File: config.mk
export PLATFORM = asap7
export DESIGN_NAME = image_uart_sender
export DESIGN_NICKNAME = d
export VERILOG_FILES = /design/src/rtl/img_pkg.sv /design/src/rtl/uart_tx_byte.sv /design/src/rtl/image_uart_sender.sv
export SDC_FILE = /design/constraint.sdc
export NUM_CORES = 1
export LEC_CHECK = 0
export BUFFER_PORTS_ARGS = -buffer_cell BUFx2_ASAP7_75t_R
export CAP_MARGIN = 0
export CORE_AREA = 1 1 15.7 13
export CORNER = WC
export CTS_CLUSTER_DIAMETER = 30
export DETAILED_ROUTE_END_ITERATION = 8
export DIE_AREA = 0 0 16.7 14
export GPL_TIMING_DRIVEN = 0
export MAX_ROUTING_LAYER = M5
export PLACE_DENSITY_LB_ADDON = 0.05
export SLEW_MARGIN = 10
export SYNTH_ARGS = -nofsm -noshare
export SYNTH_HDL_FRONTEND = slang
export SYNTH_SLANG_ARGS = --single-unit
export TNS_END_PERCENT = 1
File: constraint.sdc
# times in ps, capacitances in fF
create_clock -name clk -period 610 [get_ports clk]
set_input_delay 152.5 -clock clk [delete_from_list [all_inputs] [get_ports clk]]
set_output_delay 152.5 -clock clk [all_outputs]
set_load 5 [all_outputs]
File: src/rtl/img_pkg.sv
`default_nettype none
// img_pkg: image geometry, UART line defaults and FSM state encodings shared by the
// image sender and its byte transmitter.
package img_pkg;

  localparam int IMG_W        = 128;
  localparam int IMG_H        = 128;
  localparam int NUM_PIXELS   = IMG_W * IMG_H;
  localparam int ADDR_W       = 14;
  localparam int PAD_ADDR_W   = 15;
  localparam int DEF_CLK_FREQ = 100_000_000;
  localparam int DEF_BAUD     = 115_200;

  typedef enum logic [2:0] {
    S_IDLE  = 3'd0,
    S_FETCH = 3'd1,
    S_LOAD  = 3'd2,
    S_SEND  = 3'd3,
    S_DONE  = 3'd4
  } send_state_t;

  typedef enum logic [1:0] {
    U_IDLE  = 2'd0,
    U_START = 2'd1,
    U_DATA  = 2'd2,
    U_STOP  = 2'd3
  } uart_state_t;

endpackage
`default_nettype wire

File: src/rtl/uart_tx_byte.sv
`default_nettype none
// uart_tx_byte: 8N1 LSB-first transmitter; a load accepted in the last STOP cycle
// chains the next frame with no idle gap.
module uart_tx_byte
  import img_pkg::*;
#(
  parameter int CLKS_PER_BIT = 868
) (
  input  logic       clk,
  input  logic       rst_n,
  input  logic       i_load,
  input  logic [7:0] i_data,
  output logic       o_tx,
  output logic       o_ready,
  output logic       o_frame_end,
  output logic       o_stop_next
);

  localparam int CNT_W = (CLKS_PER_BIT > 1) ? $clog2(CLKS_PER_BIT) : 1;
  localparam logic [CNT_W-1:0] c_TICK = CNT_W'(CLKS_PER_BIT - 1);

  uart_state_t      r_state;
  uart_state_t      w_next;
  logic [CNT_W-1:0] r_cnt;
  logic [2:0]       r_bit;
  logic [7:0]       r_shift;
  logic             r_tx;
  logic             w_tick;
  logic             w_accept;

  assign w_tick      = (r_cnt == c_TICK);
  assign o_ready     = (r_state == U_IDLE) || ((r_state == U_STOP) && w_tick);
  assign w_accept    = i_load && o_ready;
  assign o_frame_end = (r_state == U_STOP) && w_tick;
  assign o_stop_next = (r_state == U_DATA) && w_tick && (r_bit == 3'd7);
  assign o_tx        = r_tx;

  always_comb begin
    w_next = r_state;
    case (r_state)
      U_IDLE:  if (i_load) w_next = U_START;
      U_START: if (w_tick) w_next = U_DATA;
      U_DATA:  if (o_stop_next) w_next = U_STOP;
      U_STOP:  if (w_tick) w_next = i_load ? U_START : U_IDLE;
      default: w_next = U_IDLE;
    endcase
  end

  always_ff @(posedge clk or negedge rst_n) begin
    if (!rst_n) r_state <= U_IDLE;
    else        r_state <= w_next;
  end

  always_ff @(posedge clk or negedge rst_n) begin
    if (!rst_n) begin
      r_cnt   <= '0;
      r_bit   <= '0;
      r_shift <= '0;
      r_tx    <= 1'b1;
    end else begin
      if ((r_state == U_IDLE) || w_tick) r_cnt <= '0;
      else                               r_cnt <= r_cnt + 1'b1;

      if (w_accept) begin
        r_shift <= i_data;
        r_tx    <= 1'b0;
      end else if (w_tick) begin
        case (r_state)
          U_START: r_tx <= r_shift[0];
          U_DATA: begin
            // r_shift[1] is the bit that becomes current after this shift
            r_shift <= r_shift >> 1;
            r_tx    <= (r_bit == 3'd7) ? 1'b1 : r_shift[1];
            r_bit   <= r_bit + 1'b1;
          end
          default: r_tx <= 1'b1;
        endcase
      end
    end
  end

endmodule
`default_nettype wire

File: src/rtl/image_uart_sender.sv
`default_nettype none
// image_uart_sender: streams BRAM bytes 0..NUM_PIXELS-1 out as gapless 8N1 UART frames.
// Define IMAGE_UART_SENDER_CHECKSUM_EN to append a mod-256 checksum trailer frame.
module image_uart_sender
  import img_pkg::*;
#(
  parameter int CLK_FREQ   = img_pkg::DEF_CLK_FREQ,
  parameter int BAUD       = img_pkg::DEF_BAUD,
  parameter int ADDR_W     = img_pkg::ADDR_W,
  parameter int NUM_PIXELS = img_pkg::NUM_PIXELS,
  parameter int READ_LAT   = 1
) (
  input  logic              clk,
  input  logic              rst_n,
  input  logic              start,
  output logic              bram_en,
  output logic [ADDR_W-1:0] bram_addr,
  input  logic [7:0]        bram_dout,
  output logic              tx,
  output logic              busy,
  output logic              done,
  output logic [ADDR_W:0]   sent_cnt
);

  localparam int                CLKS_PER_BIT = CLK_FREQ / BAUD;
  localparam logic [ADDR_W-1:0] c_LAST_ADDR  = ADDR_W'(NUM_PIXELS - 1);
  localparam logic [1:0]        c_LAT_LAST   = 2'(READ_LAT - 1);

  send_state_t       r_state;
  send_state_t       w_next;
  logic              r_start_q;
  logic              r_en;
  logic              r_busy;
  logic              r_done;
  logic              r_hold_vld;
  logic [ADDR_W-1:0] r_addr;
  logic [ADDR_W:0]   r_sent;
  logic [1:0]        r_fcnt;
  logic [7:0]        r_hold;
  logic              w_launch;
  logic              w_more;
  logic              w_load;
  logic              w_ready;
  logic              w_frame_end;
  logic              w_stop_next;
  logic              w_prefetch;
  logic              w_finish;
  logic              w_tr_queue;
  logic              w_tr_done;
  logic              w_count_frame;
  logic [7:0]        w_tr_data;

  assign w_launch   = (r_state == S_IDLE) && start && !r_start_q;
  assign w_more     = (r_addr != c_LAST_ADDR);
  assign w_load     = r_hold_vld && w_ready;
  // the next byte is fetched while the current frame sits in its stop bit
  assign w_prefetch = (r_state == S_SEND) && w_stop_next && w_more;
  assign w_finish   = (r_state == S_SEND) && w_frame_end && !r_hold_vld && !w_more && w_tr_done;

`ifdef IMAGE_UART_SENDER_CHECKSUM_EN
  logic [7:0] r_sum;
  logic       r_trailer;

  always_ff @(posedge clk or negedge rst_n) begin
    if (!rst_n) begin
      r_sum     <= '0;
      r_trailer <= 1'b0;
    end else if (w_launch) begin
      r_sum     <= '0;
      r_trailer <= 1'b0;
    end else begin
      if (r_state == S_LOAD) r_sum <= r_sum + bram_dout;
      if (w_tr_queue)        r_trailer <= 1'b1;
    end
  end

  assign w_tr_queue    = (r_state == S_SEND) && w_stop_next && !w_more && !r_trailer;
  assign w_tr_done     = r_trailer;
  assign w_tr_data     = r_sum;
  // the trailer is the only frame that ends with nothing queued behind it once armed
  assign w_count_frame = !(r_trailer && !r_hold_vld);
`else
  assign w_tr_queue    = 1'b0;
  assign w_tr_done     = 1'b1;
  assign w_tr_data     = 8'h00;
  assign w_count_frame = 1'b1;
`endif

  always_comb begin
    w_next = r_state;
    case (r_state)
      S_IDLE:  if (w_launch) w_next = S_FETCH;
      S_FETCH: if (r_fcnt == c_LAT_LAST) w_next = S_LOAD;
      S_LOAD:  w_next = S_SEND;
      S_SEND: begin
        if (w_prefetch)    w_next = S_FETCH;
        else if (w_finish) w_next = S_DONE;
      end
      S_DONE:  if (!start) w_next = S_IDLE;
      default: w_next = S_IDLE;
    endcase
  end

  always_ff @(posedge clk or negedge rst_n) begin
    if (!rst_n) r_state <= S_IDLE;
    else        r_state <= w_next;
  end

  always_ff @(posedge clk or negedge rst_n) begin
    if (!rst_n) begin
      r_start_q  <= 1'b0;
      r_en       <= 1'b0;
      r_busy     <= 1'b0;
      r_done     <= 1'b0;
      r_hold_vld <= 1'b0;
      r_addr     <= '0;
      r_sent     <= '0;
      r_fcnt     <= '0;
      r_hold     <= '0;
    end else begin
      r_start_q <= start;

      if (w_launch) begin
        r_en       <= 1'b1;
        r_addr     <= '0;
        r_fcnt     <= '0;
        r_busy     <= 1'b1;
        r_sent     <= '0;
        r_hold_vld <= 1'b0;
      end else if (w_prefetch) begin
        r_en   <= 1'b1;
        r_addr <= r_addr + 1'b1;
        r_fcnt <= '0;
      end else if (r_state == S_FETCH) begin
        r_fcnt <= r_fcnt + 1'b1;
        if (r_fcnt == c_LAT_LAST) r_en <= 1'b0;
      end

      if (r_state == S_LOAD) begin
        r_hold     <= bram_dout;
        r_hold_vld <= 1'b1;
      end else if (w_tr_queue) begin
        r_hold     <= w_tr_data;
        r_hold_vld <= 1'b1;
      end else if (w_load) begin
        r_hold_vld <= 1'b0;
      end

      if (w_frame_end && w_count_frame) r_sent <= r_sent + 1'b1;

      if (w_finish) begin
        r_busy <= 1'b0;
        r_done <= 1'b1;
      end

      if ((r_state == S_DONE) && !start) begin
        r_done <= 1'b0;
        r_addr <= '0;
      end
    end
  end

  uart_tx_byte #(
    .CLKS_PER_BIT(CLKS_PER_BIT)
  ) u_tx (
    .clk        (clk),
    .rst_n      (rst_n),
    .i_load     (w_load),
    .i_data     (r_hold),
    .o_tx       (tx),
    .o_ready    (w_ready),
    .o_frame_end(w_frame_end),
    .o_stop_next(w_stop_next)
  );

  assign bram_en   = r_en;
  assign bram_addr = r_addr;
  assign busy      = r_busy;
  assign done      = r_done;
  assign sent_cnt  = r_sent;

endmodule
`default_nettype wire

==> reports/metrics.cfg, run 1 <==
[outcome]
status=finished clean

[place]
dpl-instance-area_um2=63.6
dp_slack_ps=53.0
place.port_buffers=43
place_hpwl_um=765
gp_congestion=0.569

[routing]
postRouteAntennaNets=0
top_layer=M5
route.detailed.drc=0
wl_per_cell_um=1.75
wl_um=1030
drt-m2-wl_um=473
drtIter0Drc=85
vias=3612
wl_m3_um=478
avgViaCountPerCell=6.13
wl_m4_um=54
dr.pass1.iters=4

[cts]
clk_path_buf_depth=2
cts_sinks=71
cts_made_buffers=9
cts_root_buf=BUFx4
htree_levels=3
post-cts-setup-buffers=0
cts_resized=0
clock_latency_ps=92
cts.reportedPaths.clkPinSlew_ps=32
holdBufCountCts=0
cts_tree=built

[setup_path]
crit_family=simple AND/OR/NAND/NOR gates
crit_required_ps=670
cp.arrival_ps=620
r2r_setup_slack_ps=50
worstSetupPathType=flip-flop to flip-flop
crit_top_cell=BUFx2
crit_end=sent_cnt[2]
worstSetupStartpointType=flip-flop
crit_cells=7
setup.worst_path.start=u_tx.r_cnt[0]
cpPeakStageDelay_ps=119
slowest_stage=DFFASRHQNx1
reg2reg_from=u_tx.r_cnt[0]
critical_path_buf_inv_count=2
end_kind=flip-flop
reg2reg_to=sent_cnt[2]
crit_path_max_fanout=10
path_cells=OR2x2, OR5x1, OR3x1, BUFx2, BUFx2, OR4x1, OAI21x1
reg2reg_depth=7

[final_layout]
fin_util_pct=37.5
n_antenna_cell=0
drive_gt1_share_pct=29.5
area_growth_pct=20.3
finalNetCount=508
fin_area_um2=65.2

[global_routing]
grt_max_degree=28
grt_pass1_wl_um=1690
grtUsageTotal_pct=7.34
grt_overflow=0
grt_pass1_vias=3479

[die]
start_util_pct=31.2
io_pins=44
row_count=44
coreArea_um2=174
dieArea_um2=234
die_h_um=14
die_x_um=16.7

[pwr]
switching_power_uw=42.8
leakage_nw=723
clkPwrFrac_pct=45.4
pwr-share-comb_pct=7.0
sequentialPowerShare_pct=47.6
peakVddDrop_uv=828
p_int_uw=112
swShare_pct=27.6
power_density_mw_per_mm2=2380

[synth]
ys.warnings.count=1
async_flop_share_pct=100
synth-seq-area-share_pct=49.7
yosysMostFrequentCell=DFFASRHQNx1
synth_cell_types=27
synth_area_um2=54.2
postSynthAreaPerCell_um2=0.146
yosysTopAreaCellShare_pct=49.7
synthTopCellsByArea=DFFASRHQNx1 50%, INVx1 4.0%, AND3x1 3.9%
synth_area_leader_cell=DFFASRHQNx1
synthCells=371
synthTopCellsByCount=71 x DFFASRHQNx1, 49 x INVx1, 24 x AND3x1, 24 x AO21x1, 22 x OR3x1
ys_ff_latch=71
synthFlopType=DFFASRHQNx1

[timing]
fin_tns_setup_ps=0
timing.hold.ws_ps=67.6
fin_crit_ps=560
final_max_slew_viol_count=0
hold_viol=0
layout_setup_ws_ps=50.0
max_slew_margin_pct=55.9
setup_viol_count_final=0
fin_crit_sh_pct=91.8
clock-skew-final_ps=6.10
grt_setup_unrepaired=false
fmax_mhz=1790
worst_pin_slew_ps=141

[run]
max_cap_violations=0

[min_path]
hold_path_class=primary input to flip-flop

-- worst min-delay path by stage --
stage,depth (start not counted),endpoint,start,slack [ps]
after CTS,1,r_start_q,start,63
after global placement,1,sent_cnt[6],sent_cnt[6],88
final,1,r_start_q,start,68
after global routing,1,r_start_q,start,60
after floorplan,1,sent_cnt[6],sent_cnt[6],84
after detailed placement,1,sent_cnt[6],sent_cnt[6],89
-- area by class of cell --
| type | count | area [um2] |
|---|---|---|
| well taps | 88 | 2.57 |
| tie cells | 71 | 3.11 |
| plain buffers | 13 | 0.977 |
| repair buffers | 45 | 3.81 |
| multi-input cells | 237 | 24.1 |
| inverters | 49 | 2.14 |
| fillers | 902 | 109 |
| flip-flops and latches | 71 | 26.9 |
| clock buffers | 15 | 1.59 |
-- registers in the layout, indices dropped and copies added, names as in the netlist --
signal and count:
u_tx.r_cnt 10, u_tx.r_shift 8, u_tx.o_tx 1, bram_en 1, r_state 3, busy 1
bram_addr 14, r_fcnt 2, r_hold 8, done 1, r_start_q 1, u_tx.r_bit 3
u_tx.r_state 2, sent_cnt 15, r_hold_vld 1
-- metal layers --
layer	GRT usage [%]	up-vias
M1	-	1418
M5	1.50	0
M7	-	-
M6	-	0
M2	13.3	2044
M4	2.41	33
M3	10.5	117
-- through the flow --
step	power, mW	std cells
2_1_floorplan	0.0820	441
3_3_place_gp	0.0858	572
3_5_place_dp	0.0869	574
4_1_cts	0.158	589
5_1_grt	0.162	589
6_report	0.155	589
-- kinds of logic (layout without fill, tap and decap cells) --
kind of cell	count (synthesis)	count (layout)	share of synthesized area (%)
xor+xnor	16	16	4.73
flops	71	71	49.7
compound gates	79	79	16.0
other cells	1	71	0.0807
simple gates	142	142	23.7
buf+inv	62	122	5.76
-- cell usage in the layout, fill, tap and decap left out --
| cell | synthesis | final |
|---|---|---|
| OAI21x1 | 16 | 16 |
| OR4x1 | 12 | 12 |
| NOR2x1 | 19 | 19 |
| BUFx16f | 0 | 2 |
| AO21x2 | 1 | 1 |
| AOI211x1 | 5 | 5 |
| BUFx10 | 0 | 1 |
| OR4x2 | 2 | 2 |
| BUFx8 | 0 | 1 |
| NAND2x1 | 20 | 20 |
| DFFASRHQNx1 | 71 | 71 |
| OR5x1 | 4 | 4 |
| AND4x1 | 2 | 2 |
| XOR2x2 | 4 | 4 |
| AND2x2 | 21 | 21 |
| OR2x2 | 15 | 15 |
| OA21x2 | 11 | 11 |
| TIEHIx1 | 1 | 71 |
| OR3x1 | 22 | 22 |
| AO21x1 | 24 | 24 |
| OAI22x1 | 1 | 1 |
| INVx1 | 49 | 49 |
| BUFx4 | 0 | 10 |
| BUFx2 | 11 | 57 |
| AOI21x1 | 12 | 12 |
| XNOR2x2 | 12 | 12 |
| OA211x2 | 8 | 8 |
| NOR3x1 | 1 | 1 |
| OA22x2 | 1 | 1 |
| AND3x1 | 24 | 24 |
| BUFx3 | 2 | 2 |
-- power by group through the flow --
stage	sequential (mW)	combinational (mW)	clock, mW
after floorplan	0.0758	0.00616	0
final	0.0740	0.0108	0.0705
after global routing	0.0740	0.0117	0.0767
after CTS	0.0740	0.0109	0.0734
after detailed placement	0.0760	0.0109	0
after global placement	0.0761	0.00973	0
(Power assumes the default switching activity.)
==> run 2, diff against run 1 <==
Settings changed: CORE_AREA 1 1 15.7 13 to 1 1 14.2 11.8, DIE_AREA 0 0 16.7 14 to 0 0 15.2 12.8.
==> reports/metrics.cfg, run 2 (synthesized netlist as in run 1, its figures left out) <==
[timing]
grt_setup_unrepaired=false
fin_crit_sh_pct=91.5  ; -0.33 points
worst_pin_slew_ps=146  ; +5.34 ps
fin_crit_ps=558  ; -2.00 ps
setup_viol_count_final=0  ; unchanged
fmax_mhz=1790  ; +0.36%
final_max_slew_viol_count=0  ; unchanged
hold_viol=0  ; unchanged
clock-skew-final_ps=6.20  ; +0.103 ps
max_slew_margin_pct=54.3  ; -1.7 points
fin_tns_setup_ps=0  ; unchanged

[setup_path]
slowest_stage=DFFASRHQNx1
crit_path_max_fanout=10  ; unchanged
crit_top_cell=BUFx2
critical_path_buf_inv_count=2  ; unchanged
worstSetupStartpointType=flip-flop
end_kind=flip-flop
cpPeakStageDelay_ps=118  ; about the same
path_cells=OR2x2, OR5x1, OR3x1, BUFx2, BUFx2, OR4x1, OAI21x1
worstSetupPathType=flip-flop to flip-flop
crit_required_ps=670  ; about the same
crit_family=simple AND/OR/NAND/NOR gates
cp.arrival_ps=618  ; -2 ps

[cts]
cts.reportedPaths.clkPinSlew_ps=33  ; about the same
cts_sinks=71  ; unchanged
clock_latency_ps=92  ; about the same
cts_tree=built
post-cts-setup-buffers=0  ; unchanged
cts_root_buf=BUFx4
cts_resized=0  ; unchanged
htree_levels=3  ; unchanged
holdBufCountCts=0  ; unchanged
cts_made_buffers=9  ; unchanged
clk_path_buf_depth=2  ; unchanged

[pwr]
switching_power_uw=44.4  ; +3.6%
clkPwrFrac_pct=51.7  ; +6.3 points
sequentialPowerShare_pct=42.2  ; -5.4 points
leakage_nw=737  ; +1.8%
power_density_mw_per_mm2=2680  ; +12%
swShare_pct=25.3  ; -2.3 points
peakVddDrop_uv=1330  ; +61%
p_int_uw=130  ; +17%
power.total_uw=175  ; +13%
pwr-share-comb_pct=6.1  ; -0.9 points

[die]
io_pins=44  ; unchanged
die_x_um=15.2  ; -9.0%
die_h_um=12.8  ; -8.6%
row_count=39  ; -11%
dieArea_um2=195  ; -17%
coreArea_um2=138  ; -21%
start_util_pct=39.2  ; +8.1 points

[routing]
wl_um=975  ; -5.5%
postRouteAntennaNets=0  ; unchanged
avgViaCountPerCell=6.18  ; +0.76%
drtIter0Drc=90  ; +5.9%
route.detailed.drc=0  ; unchanged
dr.pass1.iters=2  ; -2
vias=3584  ; -0.78%
wl_per_cell_um=1.68  ; -4.1%

[global_routing]
grtUsageTotal_pct=8.47  ; +1.1 points
grt_pass1_wl_um=1620  ; -4.3%
grt_max_degree=32  ; +14%
grt_pass1_vias=3523  ; +1.3%
grt_overflow=0  ; unchanged

[final_layout]
area_growth_pct=20.9
fin_area_um2=65.5  ; +0.45%
drive_gt1_share_pct=29.7  ; +0.14 points
final_cell_mix=71 x DFFASRHQNx1, 71 x TIEHIx1, 53 x BUFx2
finalNetCount=508  ; unchanged
fillCellCount=749  ; -17%
fin_util_pct=47.4  ; +9.9 points
largest_register_ffs=15  ; unchanged
n_antenna_cell=0  ; unchanged

[outcome]
status=finished clean

[min_path]
hold_path_class=primary input to flip-flop

[place]
place.port_buffers=43  ; unchanged
gp_congestion=0.598  ; +5.2%
place_hpwl_um=716  ; -6.3%
dpl-instance-area_um2=63.3  ; -0.55%

[run]
max_cap_violations=0  ; unchanged

==> run 2: cell count changes in the layout (fill, tap and decap cells not counted) <==
cell	before	now
BUFx2	57	53
BUFx10	1	3
BUFx12f	0	1
BUFx8	1	4
BUFx16f	2	1
==> run 2: layout make-up <==
| cell class | count | area [um2] | share of cell area [%] |
|---|---|---|---|
| clock buffers | 16 | 2.23 | 3.40 |
| repair buffers | 45 | 3.75 | 5.72 |
| well taps | 78 | 2.27 | 3.47 |
| multi-input cells | 237 | 24.1 | 36.8 |
| tie cells | 71 | 3.11 | 4.74 |
| flip-flops and latches | 71 | 26.9 | 41.1 |
| inverters | 49 | 2.14 | 3.27 |
| plain buffers | 13 | 0.977 | 1.49 |
==> run 2: worst reg2reg max path, stage delays in order, from the launching register on <==
cell,delay (ps)
DFFASRHQNx1,118
OR2x2,55
OR5x1,95
OR3x1,59
BUFx2,53
BUFx2,63
OR4x1,69
OAI21x1,14
==> run 2: per-stage QoR <==
step	instances	hold slack, ps	setup WS, ps
floorplan	441	83.7	85.8
global placement	562	87.5	55.3
detailed placement	564	88.8	54.3
CTS	580	60.1	52.0
global route	580	55.8	34.7
finish	580	64.4	52.0
==> run 2: power by group through the flow <==
stage          Sequential (mW)  Combinational [mW]  Clock (mW)
3_3_place_gp            0.0761             0.00965           0
6_report                0.0740              0.0107      0.0907
5_1_grt                 0.0740              0.0115      0.0963
2_1_floorplan           0.0758             0.00616           0
4_1_cts                 0.0739              0.0107      0.0930
3_5_place_dp            0.0760              0.0107           0
==> run 2: final timing paths <==
| path | startpoint | end | slack [ps] | depth (start not counted) |
|---|---|---|---|---|
| hold / removal | start | r_start_q | 64 | 1 |
| setup reg to reg | u_tx.r_cnt[0] | sent_cnt[2] | 52 | 7 |
| max in group asynchronous | rst_n | u_tx.r_shift[4] | 391 | 3 |
| setup / recovery | u_tx.r_cnt[0] | sent_cnt[2] | 52 | 7 |
| min in group asynchronous | rst_n | bram_addr[0] | 78 | 1 |
| hold reg to reg | sent_cnt[6] | sent_cnt[6] | 88 | 1 |
==> run 2: metal layers <==
layer / GRT usage (%) / wire length [um]
M2: 15.0 / 414
M3: 12.3 / 461
M4: 2.82 / 68
M5: 1.83 / 30
M6: - / 0
M7: - / 0
==> run 3, diff against run 2 <==
Settings changed: CORE_AREA 1 1 14.2 11.8 to 1 1 17.2 11, DIE_AREA 0 0 15.2 12.8 to 0 0 18.2 12.
==> reports/metrics.cfg, run 3 (synthesized netlist as in run 1, its figures left out) <==
[final_layout]
final_cells=574  ; -1.0%
drive_gt1_share_pct=29.7  ; unchanged
largest_register_ffs=15  ; unchanged
finalNetCount=508  ; unchanged
multi_input_area_um2=24.1  ; unchanged
area_growth_pct=19.9
fin_util_pct=41.4  ; -6.0 points
n_antenna_cell=0  ; unchanged
final_cell_mix=71 x DFFASRHQNx1, 71 x TIEHIx1, 54 x BUFx2
register_area_um2=26.9  ; unchanged
fillCellCount=864  ; +15%

[cts]
cts.reportedPaths.clkPinSlew_ps=35  ; +2 ps
cts_sinks=71  ; unchanged
clk_path_buf_depth=2  ; unchanged
holdBufCountCts=0  ; unchanged
cts_resized=0  ; unchanged
cts_root_buf=BUFx4
cts_tree=built
cts_made_buffers=9  ; unchanged
htree_levels=3  ; unchanged
clock_latency_ps=91  ; about the same
post-cts-setup-buffers=0  ; unchanged

[place]
dp_slack_ps=48.9  ; -5.35 ps
gp_congestion=0.542  ; -9.4%
dp_cells=558  ; -1.1%
place_hpwl_um=787  ; +9.9%
place.port_buffers=43  ; unchanged

[setup_path]
crit_top_cell=BUFx2
worstSetupStartpointType=flip-flop
reg2reg_depth=8  ; +1
cp.arrival_ps=628  ; +9 ps
critical_path_buf_inv_count=2  ; unchanged
r2r_setup_slack_ps=46  ; -6 ps
worstSetupPathType=flip-flop to flip-flop
crit_path_max_fanout=10  ; unchanged
slowest_stage=DFFASRHQNx1
cpPeakStageDelay_ps=119  ; about the same
crit_required_ps=673  ; +3 ps
reg2reg_from=u_tx.r_cnt[0]
crit_family=simple AND/OR/NAND/NOR gates
reg2reg_to=u_tx.r_shift[7]
end_kind=flip-flop
path_cells=OR2x2, OR5x1, OR3x1, AO21x1, BUFx2, BUFx2, OAI21x1, OA21x2

[die]
die_h_um=12  ; -6.3%
start_util_pct=34.5  ; -4.7 points
row_count=36  ; -7.7%
io_pins=44  ; unchanged
coreArea_um2=157  ; +14%
die_x_um=18.2  ; +20%
dieArea_um2=218  ; +12%

[timing]
fmax_mhz=1770  ; -1.1%
hold_viol=0  ; unchanged
fin_tns_setup_ps=0  ; unchanged
fin_crit_ps=564  ; +6.30 ps
layout_setup_ws_ps=45.7  ; -6.30 ps
fin_crit_sh_pct=92.5  ; +1.0 points
grt_setup_unrepaired=false
final_max_slew_viol_count=0  ; unchanged
max_slew_margin_pct=55.6  ; +1.3 points
worst_pin_slew_ps=142  ; -4.27 ps
setup_viol_count_final=0  ; unchanged
clock-skew-final_ps=6.17  ; -0.0354 ps

[routing]
vias=3698  ; +3.2%
wl_per_cell_um=1.84  ; +9.5%
drtIter0Drc=50  ; -44%
postRouteAntennaNets=0  ; unchanged
dr.pass1.iters=2  ; unchanged
route.detailed.drc=0  ; unchanged
avgViaCountPerCell=6.44  ; +4.3%
wl_um=1060  ; +8.4%

[run]
max_cap_violations=0  ; unchanged

[global_routing]
grt_overflow=0  ; unchanged
grt_max_degree=33  ; +3.1%
grt_pass1_wl_um=1710  ; +5.6%
grtUsageTotal_pct=7.94  ; -0.53 points
grt_pass1_vias=3364  ; -4.5%

[pwr]
leakage_nw=728  ; -1.1%
peakVddDrop_uv=962  ; -28%
power_density_mw_per_mm2=2510  ; -6.3%

[min_path]
hold_path_class=primary input to async pin

[outcome]
status=finished clean

-- run 3: layout make-up --
class,instances,share of cell area [%]
Tap cell,72,3.23
Clock buffer,14,2.60
Multi-Input combinational cell,237,37.1
Tie cell,71,4.78
Sequential cell,71,41.4
Buffer,13,1.50
Clock inverter,2,0.224
Inverter,49,3.30
Timing Repair Buffer,45,5.85
-- run 3: power breakdown --
| part | switching (mW) | internal (mW) |
|---|---|---|
| Combinational | 0.00643 | 0.00378 |
| Clock | 0.0381 | 0.0402 |
| Sequential | 0.00111 | 0.0726 |
-- run 3: stage by stage --
stage,power [mW],cell area [um2],hold WS [ps]
CTS,0.165,65.0,61.9
detailed placement,0.0867,63.2,89.6
finish,0.163,65.0,63.7
global route,0.170,65.0,58.0
global placement,0.0857,62.5,88.3
floorplan,0.0820,57.3,83.7
-- run 3: how the worst max path moves through the flow --
stage / startpoint / depth (start not counted) / slack, ps / to
after floorplan: u_tx.r_cnt[0] / 7 / 86 / sent_cnt[2]
after detailed placement: u_tx.r_cnt[0] / 8 / 49 / u_tx.r_shift[7]
after global placement: u_tx.r_cnt[0] / 8 / 49 / u_tx.r_shift[7]
final: u_tx.r_cnt[0] / 8 / 46 / u_tx.r_shift[7]
after CTS: u_tx.r_cnt[0] / 8 / 45 / u_tx.r_shift[7]
after global routing: u_tx.r_cnt[0] / 8 / 32 / u_tx.r_shift[7]
-- run 3: per-layer routing --
layer | vias to the layer above | GRT usage, % | part of all wire, % | wire length [um]
M1 | 1419 | - | - | -
M2 | 2117 | 17.0 | 50 | 528
M3 | 135 | 9.86 | 42 | 440
M4 | 27 | 2.13 | 6.0 | 63
M5 | 0 | 1.40 | 2.2 | 23
M6 | 0 | - | 0 | 0
M7 | - | - | 0 | 0
-- run 3: worst reg2reg max path, stage delays in order, from the launching register on --
cell and delay, ps:
DFFASRHQNx1 119, OR2x2 56, OR5x1 99, OR3x1 58, AO21x1 35, BUFx2 50
BUFx2 64, OAI21x1 22, OA21x2 36
